<file path="config.mk">
export PLATFORM = ihp-sg13g2
export DESIGN_NAME = demux_rr_scheduler
export DESIGN_NICKNAME = d
export VERILOG_FILES = /design/src/rtl/demux_rr_scheduler_pkg.sv /design/src/rtl/demux_rr_scheduler_pick.sv /design/src/rtl/demux_rr_scheduler.sv
export SDC_FILE = /design/constraint.sdc
export NUM_CORES = 1
export LEC_CHECK = 0
export BUFFER_PORTS_ARGS = -buffer_cell sg13g2_buf_2
export CORE_MARGIN = 20
export CORE_UTILIZATION = 40
export CTS_CLUSTER_SIZE = 8
export DETAILED_ROUTE_END_ITERATION = 6
export GPL_TIMING_DRIVEN = 0
export HOLD_SLACK_MARGIN = 0.05
export PLACE_DENSITY = 0.64
export REMOVE_ABC_BUFFERS = 1
export SYNTH_ARGS = -nofsm -noshare
export SYNTH_HDL_FRONTEND = slang
export SYNTH_HIERARCHICAL = 1
export SYNTH_SLANG_ARGS = --single-unit
export TNS_END_PERCENT = 30
</file>
<file path="constraint.sdc">
create_clock -name clock -period 2.5 [get_ports clock]
set_input_delay 0.375 -clock clock [delete_from_list [all_inputs] [get_ports clock]]
set_output_delay 0.375 -clock clock [all_outputs]
set_load 0.01 [all_outputs]
</file>
<file path="src/rtl/demux_rr_scheduler_pkg.sv">
// Shared constants and FSM encoding for the round-robin demux scheduler.
`ifndef DEMUX_RR_SCHEDULER_PKG_SV
`define DEMUX_RR_SCHEDULER_PKG_SV

package demux_rr_scheduler_pkg;

    localparam int unsigned NUM_DEST          = 16;
    localparam int unsigned KEY_W             = 4;
    localparam int unsigned DEFAULT_BURST_LEN = 4;

    typedef enum logic [1:0] {
        ST_IDLE = 2'd0,
        ST_ARB  = 2'd1,
        ST_XFER = 2'd2
    } state_e;

endpackage

`endif

</file>
<file path="src/rtl/demux_rr_scheduler_pick.sv">
// Combinational round-robin pick: first set request at or after ptr, wrapping mod 16.
module rr_priority_pick_16
    import demux_rr_scheduler_pkg::*;
(
    input  logic [NUM_DEST-1:0] req,
    input  logic [KEY_W-1:0]    ptr,
    output logic [KEY_W-1:0]    winner,
    output logic                found
);

    logic [NUM_DEST-1:0] rot;
    logic [KEY_W-1:0]    enc;

    // Rotate so that bit 0 corresponds to the destination at ptr.
    always_comb begin
        rot = '0;
        for (int i = 0; i < NUM_DEST; i++) begin
            rot[i] = req[KEY_W'(i) + ptr];
        end
    end

    // Lowest set bit of the rotated vector wins.
    always_comb begin
        enc   = '0;
        found = 1'b0;
        for (int i = NUM_DEST - 1; i >= 0; i--) begin
            if (rot[i]) begin
                enc   = KEY_W'(i);
                found = 1'b1;
            end
        end
    end

    assign winner = enc + ptr;

endmodule

</file>
<file path="src/rtl/demux_rr_scheduler.sv">
// Round-robin burst scheduler driving a 16-way 1-bit demux key/enable from one serial source.
module demux_rr_scheduler
    import demux_rr_scheduler_pkg::*;
#(
    parameter int unsigned BURST_LEN = DEFAULT_BURST_LEN,
    parameter int unsigned CNT_W     = 5
) (
    input  logic        clock,
    input  logic        reset,
    input  logic [15:0] req,
    input  logic        src_valid,
    output logic        src_ready,
    output logic [3:0]  key,
    output logic        enable,
    output logic [15:0] grant,
    output logic        busy
);

    state_e           state;
    logic [KEY_W-1:0] ptr;
    logic [CNT_W-1:0] cnt;
    logic [KEY_W-1:0] winner;
    logic             found;
    logic             beat;
    logic             last_beat;
    logic             burst_end;

    rr_priority_pick_16 u_pick (
        .req    (req),
        .ptr    (ptr),
        .winner (winner),
        .found  (found)
    );

    // A beat moves only when the held destination still wants data and the source has it.
    assign beat      = (state == ST_XFER) && src_valid && req[key];
    assign last_beat = beat && (cnt == CNT_W'(BURST_LEN - 1));
    assign burst_end = (state == ST_XFER) && (!req[key] || last_beat);

    assign src_ready = beat;
    assign enable    = beat;
    assign busy      = (state != ST_IDLE);

    always_ff @(posedge clock or posedge reset) begin
        if (reset) begin
            state <= ST_IDLE;
            ptr   <= '0;
            key   <= '0;
            grant <= '0;
            cnt   <= '0;
        end else begin
            case (state)
                ST_IDLE: begin
                    if (|req) state <= ST_ARB;
                end
                ST_ARB: begin
                    if (found) begin
                        key   <= winner;
                        grant <= NUM_DEST'(1) << winner;
                        cnt   <= '0;
                        state <= ST_XFER;
                    end else begin
                        grant <= '0;
                        state <= ST_IDLE;
                    end
                end
                ST_XFER: begin
                    // Served destination drops to lowest priority for the next pick.
                    if (burst_end) begin
                        ptr   <= key + KEY_W'(1);
                        grant <= '0;
                        cnt   <= '0;
                        state <= (|req) ? ST_ARB : ST_IDLE;
                    end else if (beat) begin
                        cnt <= cnt + CNT_W'(1);
                    end
                end
                default: begin
                    state <= ST_IDLE;
                    grant <= '0;
                    cnt   <= '0;
                end
            endcase
        end
    end

endmodule
</file>
# Yosys cells after proc, flatten, opt, wreduce, memory -nomap -nowiden
# Index checks and enable logic that the tools add are counted.
[op_classes]
addsub = 18
mul = 0
n_div = 0
n_lt_le_gt_ge = 17
eq_ne = 7
shift = 1
muxes = 78
bitwise_logic = 1
reduce_logical = 14
[ops]
columns = ["cell", "count"]
rows = [
  ["$lt 4x5->1 const B", 17],
  ["$bmux 1 s4", 17],
  ["$mux 4", 16],
  ["$pmux 16 s3", 1],
  ["$mux 1", 34],
  ["$add 4x4->4 const A", 8],
  ["$mux 16", 2],
  ["$add 3x4->4 const A", 4],
  ["$reduce_or 16->1", 1],
  ["$shl 1x4->16 const A", 1],
  ["$mux 5", 3],
  ["$pmux 5 s3", 1],
  ["$add 2x4->4 const A", 2],
  ["$reduce_and 2->1", 4],
  ["$mux 2", 3],
  ["$ne 2x2->1 const B", 3],
  ["$pmux 2 s3", 1],
  ["$add 5x1->5 const B", 1],
  ["$eq 5x2->1 const B", 1],
  ["$add 1x4->4 const A", 1],
  ["$add 4x1->4 const B", 1],
  ["$add 4x4->4", 1],
  ["$logic_and 1x1->1", 4],
  ["$ne 3x3->1 const B", 1],
  ["8 further kinds", 8],
]
[word_totals]
regBits = 31
latch_bits = 0
mem_bits_rw = 0
romBits = 0
inputBits = 19
output_inout_bits = 23
word_cells = 141
n_memories = 0

# Longest topological paths before layout
# Gate-level depths: netlist of run 1.
[depth]
word_depth = 23
ltp_mapped = 16

# Cells and area by module
# Netlist of run 1, hierarchy kept.
[by_module_without_submodules]
columns = ["module", "instances", "cells_each", "area_per_inst_um2", "seq_area_each_um2"]
rows = [
  ["demux_rr_scheduler", 1, 159, 2899.3, 1518.7],
  ["rr_priority_pick_16", 1, 160, 2509.2, 0.0],
]

# Worst setup path after synthesis of run 1
# OpenSTA, ideal clock, no wires.
[synth_path]
path_type = "reg2reg"
from = "register ptr[0]"
to = "register grant[8]"
setup_time_ns = 0.117
t_arrival_ns = 2.309
required_time_ns = 2.383
slack_ns = 0.074
stages_incl_launch_ff = 16
synth_period_minus_slack_ns = 2.426
path_cell_list = "dfrbpq_1 -> buf_16 -> buf_16 -> buf_4 -> mux2_1 -> mux4_1 -> mux2_1 -> nor3_1 -> a221oi_1 -> a221oi_1 -> nand4_1 -> and4_1 -> nor4_2 -> nand3b_1 -> nor3_1 -> a21o_1"
[synth_via]
elab_chain_cells = 23
[synth_lines]
columns = ["item", "line_no", "source"]
rows = [
  ["start, declared", "demux_rr_scheduler.sv:20", "logic [KEY_W-1:0] ptr;"],
  ["start signal, assigned", "demux_rr_scheduler.sv:70", "ptr <= key + KEY_W'(1);"],
  ["$add 4x4->4", "demux_rr_scheduler_pick.sv:18", "rot[i] = req[KEY_W'(i) + ptr];"],
  ["$bmux 1 s4", "demux_rr_scheduler_pick.sv:18", ""],
  ["$mux 1 (not written as such)", "demux_rr_scheduler_pick.sv:18", ""],
  ["$mux 4 (16 in series)", "demux_rr_scheduler_pick.sv:27", "if (rot[i]) begin"],
  ["$add 4x4->4 (*)", "demux_rr_scheduler_pick.sv:34", "assign winner = enc + ptr;"],
  ["via winner[3]", "demux_rr_scheduler.sv:22", "logic [KEY_W-1:0] winner;"],
  ["$shl 1x4->16 (*)", "demux_rr_scheduler.sv:59", "grant <= NUM_DEST'(1) << winner;"],
  ["$mux 16 (*)", "demux_rr_scheduler.sv:57", "if (found) begin"],
  ["$pmux 16 s3 (*)", "demux_rr_scheduler.sv:52", "case (state)"],
  ["end signal, assigned", "demux_rr_scheduler.sv:59", ""],
  ["end, declared", "demux_rr_scheduler.sv:15", "output logic [15:0] grant,"],
]
# The timed path passes the listed nets; every way through them passes the cells marked *. The select of a mux whose other input is x is not followed.
# A chain may end at the register's enable or synchronous reset.

# Worst setup path after layout of run 1
[layout_path]
from = "register ptr[0]"
to = "register grant[10]"
# Same word-level chain as after synthesis.

==> results of run 1 <==
## logic make-up (layout without fill, tap and decap cells)
| family | Yosys count | count (layout) | synth area share, % |
|---|---|---|---|
| flops | 31 | 31 | 28.1 |
| xor+xnor | 15 | 15 | 4.03 |
| buf+inv | 41 | 139 | 7.08 |
| mux | 71 | 71 | 32.3 |
| compound gates | 49 | 49 | 9.86 |
| simple gates | 112 | 112 | 18.7 |
## path summary, 6_finish.rpt
kind,slack [ns],cells past startpoint,to
min reg2reg,0.31,1,grant[9]
min in group asynchronous,0.58,3,state[1]
min,0.31,1,grant[9]
max reg2reg,-0.12,17,grant[10]
max in group asynchronous,1.60,4,grant[10]
max,-0.12,17,grant[10]
## final cells by class
class / count / area (µm²) / share of cell area (%)
clock buffers: 9 / 131 / 2.02
clock inverters: 1 / 5.44 / 0.0843
inverters: 27 / 154 / 2.39
multi-input cells: 247 / 3620 / 56.0
flip-flops and latches: 31 / 1520 / 23.6
repair buffers: 102 / 1030 / 15.9
## synth_stat cells (9+ instances only)
cell,number,area share [%]
sg13g2_dfrbpq_1,31,28
sg13g2_or2_1,9,1.5
sg13g2_xnor2_1,12,3.2
sg13g2_mux2_1,48,16
sg13g2_nor2_1,34,4.6
sg13g2_o21ai_1,15,2.5
sg13g2_inv_1,26,2.6
sg13g2_nor4_1,9,1.8
sg13g2_nand2_1,14,1.9
sg13g2_mux4_1,23,16
sg13g2_a21o_1,17,4.0
## what timing repair did
item,4_1_cts,5_1_grt
pin swaps,20,15
gates resized for setup,35,26
setup buffers,29,12
endpoints found under the setup margin,26,19
## cell usage in the layout (no fill, tap or decap), types with 4 or more instances in the layout
cell | netlist | final
sg13g2_xnor2_1 | 12 | 12
sg13g2_a21o_1 | 17 | 17
sg13g2_nor2_1 | 34 | 27
sg13g2_nor2_2 | 0 | 7
sg13g2_inv_1 | 26 | 26
sg13g2_mux4_1 | 23 | 23
sg13g2_nand2b_1 | 7 | 6
sg13g2_buf_1 | 3 | 33
sg13g2_dfrbpq_1 | 31 | 29
sg13g2_and2_1 | 6 | 6
sg13g2_mux2_2 | 0 | 7
sg13g2_buf_4 | 2 | 12
sg13g2_o21ai_1 | 15 | 15
sg13g2_mux2_1 | 48 | 41
sg13g2_nor3_1 | 8 | 4
sg13g2_buf_8 | 2 | 5
sg13g2_a21oi_1 | 8 | 6
sg13g2_nand2_1 | 14 | 14
sg13g2_nor3_2 | 0 | 4
sg13g2_nor4_1 | 9 | 7
sg13g2_nor2b_1 | 7 | 5
sg13g2_a22oi_1 | 6 | 6
sg13g2_nand3_1 | 5 | 5
sg13g2_buf_2 | 5 | 59
sg13g2_or2_1 | 9 | 9
## registers in the layout, summed over array words and instances (netlist names)
signal  flops
state       2
cnt         5
grant      16
ptr         4
key         4
## layer usage
layer / GRT usage (%) / vias up
Metal4: 0 / 0
Metal1: - / 1405
Metal5: 0 / -
Metal2: 17.5 / 1257
Metal3: 8.80 / 61
## metrics by stage
stage	TNS, ns	std cells	setup WS [ns]	cell area (µm²)	utilization [%]
after floorplan	-4.74	305	-0.345	5170	-
after global placement	-14.98	346	-0.872	5550	42.3
after detailed placement	-14.47	367	-0.833	5700	43.4
after CTS	-0.0711	405	-0.0151	6230	47.5
after global routing	-4.26	417	-0.295	6460	49.2
final	-1.37	417	-0.120	6460	49.2
==> results.rst, run 1 <==
.. list-table::
   :header-rows: 1

   * - Metric
     - Value
   * - Gr usage total
     - 6.32%
   * - Number of CTS-inserted buffers
     - 9
   * - Routed len/inst
     - 27.4 µm
   * - Sort of element at the start of the critical path
     - register
   * - Max-capacitance violation count
     - 0
   * - Largest stage delay, worst path
     - 0.23 ns
   * - Drt drc
     - 0
   * - Clock latency reported for the late side of the worst-skew pair
     - 0.21 ns
   * - Core Region
     - 13,100 µm²
   * - Element type at the critical path end
     - register
   * - Pin count of the biggest net entering global routing
     - 9
   * - Clock tree root buffer cell
     - sg13g2_buf_4
   * - Critical path type
     - reg -> reg
   * - Fill cells
     - 771
   * - Total count of max-transition violations in the final report
     - 0
   * - Hold slack final
     - 0.308 ns
   * - Hold violation count in the final report
     - 0
   * - Worst Path Arrival
     - 2.72 ns
   * - Buf/Inv on CP
     - 5
   * - Number of unique standard cell types used by synthesis
     - 34
   * - Total I/O pin count
     - 42
   * - # diodes
     - 0
   * - Clock net sink count
     - 31
   * - Number of rows created at floorplan
     - 30
   * - Iter 0 DRT Violations
     - 176
   * - Drt first pass iters
     - 4
   * - Highest Clock Rate
     - 0.382 GHz
   * - Worst-margin pin slew
     - 0.276 ns
   * - DRT antenna net count
     - 0
   * - Vias in the first global route
     - 2,749
   * - Hold Crit Class
     - reg -> reg
   * - Average footprint of a synthesized cell
     - 17.0 µm²
   * - Die Width
     - 156 µm
   * - Number of warnings printed during yosys synthesis
     - 4
   * - Critical-path top delay cell
     - sg13g2_mux4_1
   * - Reg2Reg Launch Point
     - ptr[0]
   * - Final setup violation count
     - 16
   * - Number of hold buffers added after cts
     - 0
   * - Tap cell instance count
     - 0
   * - Net total in the final layout
     - 437
   * - Via density per instance
     - 6.53
   * - Bufs on Longest Clock Path
     - 2
   * - Number of antenna violations at the first check in global routing
     - 0
   * - Clock tree skew after final layout
     - 0.00430 ns
   * - Weighted congestion reported at the end of routability-driven placement
     - 0.495
   * - Chip Height
     - 156 µm
   * - Critical hold path startpoint
     - grant[9]
   * - Proportion of synthesized chip area in sequential cells
     - 28.1%
   * - Post-Synthesis Cells
     - 319
   * - Detailed-routing wirelength on Metal2
     - 6670 µm
   * - Metal4 wire len
     - 330 µm
   * - Failing checks
     - setup timing
   * - CP Launch Point
     - ptr[0]
   * - Most used cell along the critical path
     - sg13g2_buf_2
   * - TritonCTS clock tree
     - done
   * - Relative area change from synthesis to final layout
     - 19.4%
   * - Aggregate routed wire length
     - 11,400 µm
   * - RSZ-0062 raised after global routing
     - true
   * - Flip-flop and latch count after synthesis
     - 31
   * - Required time at the endpoint of the critical path
     - 2.60 ns
   * - CTS H-tree lvls
     - 3
   * - Final period utilization
     - 105%
   * - Die Footprint
     - 24,400 µm²
   * - Smallest setup slack after layout
     - -0.120 ns
   * - DR vias
     - 2,723
   * - Cells along the critical path
     - buf_8 -> buf_1 -> mux2_1 -> mux4_1 -> mux2_1 -> nor3_1 -> a221oi_1 -> a221oi_1 -> nand4_1 -> buf_2 -> and4_1 -> nor4_2 -> buf_2 -> nand3b_1 -> buf_2 -> nor2_1 -> a21o_1
   * - Ys flop type
     - sg13g2_dfrbpq_1
   * - Clock transition time at the flip-flop clock pins of the worst setup and hold paths
     - 0.03 ns
   * - Share of post-route cells with drive strength above 1
     - 26.4%
   * - Number of I/O port buffers
     - 41
   * - Max-slew headroom
     - 89.0%
   * - Minimum clock period after layout
     - 2.62 ns
   * - Run status
     - finished, violations left
   * - Highest layer used for signal routing
     - Metal4
   * - Effective utilization at floorplan
     - 41.2%
   * - Max-fanout violation count
     - 0
   * - Post-DP HPWL
     - 8460 µm
   * - Metal3 WL
     - 4420 µm
   * - Cell Area, Synth
     - 5410 µm²
   * - Crit-path max FO
     - 5
   * - Gate family responsible for the most delay along the worst path
     - simple AND/OR/NAND/NOR gates
   * - Remaining global-route overflow
     - 0
   * - First-pass GRT wire length
     - 17,700 µm
Power of run 1 is left out: the tool's default activity adds up to more than one toggle a clock period on the data nets, which glitch-free logic cannot reach.
==> run 2: changes to the inputs <==
Settings changed: CORE_MARGIN 20 to 22.
==> run 2 against run 1 <==
  * The run still ends with setup timing unresolved
  * Die area increased by 5.2%
  * Fmax up 1.9%
  * Utilization rose by 0.91 points
  * Clock skew barely moved
  * Cell area up 2.3%
  * Setup slack better by 0.048 ns
==> results.rst, run 2 (synthesized netlist as in run 1, its figures left out) <==
.. list-table::
   :header-rows: 1

   * - Metric
     - Value
   * - Run status
     - finished, violations left
   * - Failing checks
     - setup timing
   * - Number of antenna violations at the first check in global routing
     - 0
   * - Chip Height
     - 160 µm
   * - Detailed-routing wirelength on Metal2
     - 6580 µm
   * - Register name with the most flops
     - grant
   * - Die Footprint
     - 25,700 µm²
   * - Hold Crit Class
     - reg -> reg
   * - Effective utilization at floorplan
     - 41.1%
   * - First-pass GRT wire length
     - 18,200 µm
   * - Metal4 wire len
     - 387 µm
   * - Reg2Reg Launch Point
     - ptr[0]
   * - Sort of element at the start of the critical path
     - register
   * - Total I/O pin count
     - 42
   * - Buf/Inv on CP
     - 8
   * - Remaining global-route overflow
     - 0
   * - CP Launch Point
     - ptr[0]
   * - Required time at the endpoint of the critical path
     - 2.61 ns
   * - Final setup violation count
     - 11
   * - Most used cell along the critical path
     - sg13g2_nor4_2
   * - Net total in the final layout
     - 455
   * - Critical hold path startpoint
     - grant[13]
   * - CTS H-tree lvls
     - 3
   * - Crit-path max FO
     - 8
   * - Weighted congestion reported at the end of routability-driven placement
     - 0.496
   * - Worst slack after detailed placement
     - -0.846 ns
   * - Max-fanout violation count
     - 0
   * - Clock transition time at the flip-flop clock pins of the worst setup and hold paths
     - 0.04 ns
   * - Max-slew headroom
     - 89.2%
   * - Tap cell instance count
     - 0
   * - Drt first pass iters
     - 4
   * - Registers with the most flip-flops
     - grant (16), cnt (5)
   * - Worst-margin pin slew
     - 0.270 ns
   * - Core Region
     - 13,200 µm²
   * - Highest Clock Rate
     - 0.389 GHz
   * - Number of rows created at floorplan
     - 30
   * - Post-layout instance count excluding filler cells
     - 435
   * - Most used cells in the layout excluding fill and tap cells
     - 59 x sg13g2_buf_2, 51 x sg13g2_buf_1, 39 x sg13g2_mux2_1
   * - Number of I/O port buffers
     - 41
   * - Max-capacitance violation count
     - 0
   * - Bufs on Longest Clock Path
     - 2
   * - Element type at the critical path end
     - register
   * - Clock tree skew after final layout
     - 0.00458 ns
   * - Number of CTS-inserted buffers
     - 9
   * - Leading cell type in the layout, fill and taps excluded
     - sg13g2_buf_2
   * - Number of flip-flops in the largest register
     - 16
   * - Largest stage delay, worst path
     - 0.21 ns
   * - Fill cells
     - 774
   * - RSZ-0062 raised after global routing
     - true
   * - Post-DP HPWL
     - 8520 µm
   * - Worst Path Arrival
     - 2.68 ns
   * - Clock latency reported for the late side of the worst-skew pair
     - 0.22 ns
   * - Share of post-route cells with drive strength above 1
     - 27.1%
   * - Drt drc
     - 0
   * - Critical-path top delay cell
     - sg13g2_mux4_1
   * - Via density per instance
     - 6.37
   * - Smallest setup slack after layout
     - -0.0715 ns
   * - TritonCTS clock tree
     - done
   * - Metal3 WL
     - 4550 µm
   * - Minimum clock period after layout
     - 2.57 ns
   * - Total placed cells including tap cells
     - 367
   * - Aggregate routed wire length
     - 11,500 µm
   * - Total count of max-transition violations in the final report
     - 0
   * - DR vias
     - 2,773
   * - Gr usage total
     - 6.05%
   * - Gate family responsible for the most delay along the worst path
     - simple AND/OR/NAND/NOR gates
   * - Relative area change from synthesis to final layout
     - 22.1%
   * - Final period utilization
     - 103%
   * - Critical path type
     - reg -> reg
   * - Clock net sink count
     - 31
   * - Die Width
     - 160 µm
   * - Hold slack final
     - 0.308 ns
   * - Iter 0 DRT Violations
     - 124
   * - Setup TNS
     - -0.358 ns
   * - Routed len/inst
     - 26.5 µm
   * - Pin count of the biggest net entering global routing
     - 9
   * - Hold violation count in the final report
     - 0
   * - Vias in the first global route
     - 2,811
   * - Cells along the critical path
     - buf_8 -> buf_16 -> buf_16 -> mux2_1 -> mux2_2 -> buf_1 -> mux4_1 -> nor2b_2 -> nor4_2 -> a221oi_1 -> buf_1 -> a22oi_1 -> and4_1 -> nor4_2 -> buf_2 -> buf_2 -> nor4_2 -> inv_2 -> nor3_1 -> a21o_1
   * - # diodes
     - 0
   * - DRT antenna net count
     - 0
   * - Clock tree root buffer cell
     - sg13g2_buf_4
## run 2: final cells by class
cell class | instances | area (µm²) | share of cell area (%)
multi-input cells | 247 | 3650 | 55.3
clock buffers | 9 | 131 | 1.98
flip-flops and latches | 31 | 1520 | 23.0
repair buffers | 120 | 1140 | 17.2
inverters | 27 | 154 | 2.33
clock inverters | 1 | 5.44 | 0.0824
## run 2: metal layers
metal   share of wire (%)  global-route usage [%]  up-vias
Metal5                  0                       0        -
Metal4                3.4                  0.0886        0
Metal3                 39                    8.50       64
Metal2                 57                    16.6     1265
Metal1                  -                       -     1444
## run 2: final timing paths
| check | slack (ns) | endpoint | cells after the start |
|---|---|---|---|
| min in group asynchronous | 0.53 | ptr[1] | 3 |
| worst max-delay path | -0.07 | grant[0] | 20 |
| worst max register to register | -0.07 | grant[0] | 20 |
| worst min register to register | 0.31 | grant[13] | 1 |
| max in group asynchronous | 1.45 | grant[13] | 5 |
| worst min-delay path | 0.31 | grant[13] | 1 |
## run 2: per-stage QoR
stage,area [µm²],util [%]
3_3_place_gp,5550,42.1
2_1_floorplan,5170,-
4_1_cts,6360,48.3
6_report,6610,50.2
5_1_grt,6610,50.2
3_5_place_dp,5700,43.3
## run 2: timing repair
| item | CTS | global route |
|---|---|---|
| resized for setup | 40 | 26 |
| pin swaps | 24 | 18 |
| hold buffers | 0 | 0 |
| setup buffers | 39 | 20 |
| endpoints found under the setup margin | 26 | 18 |
Power of run 2 is left out for the same reason.
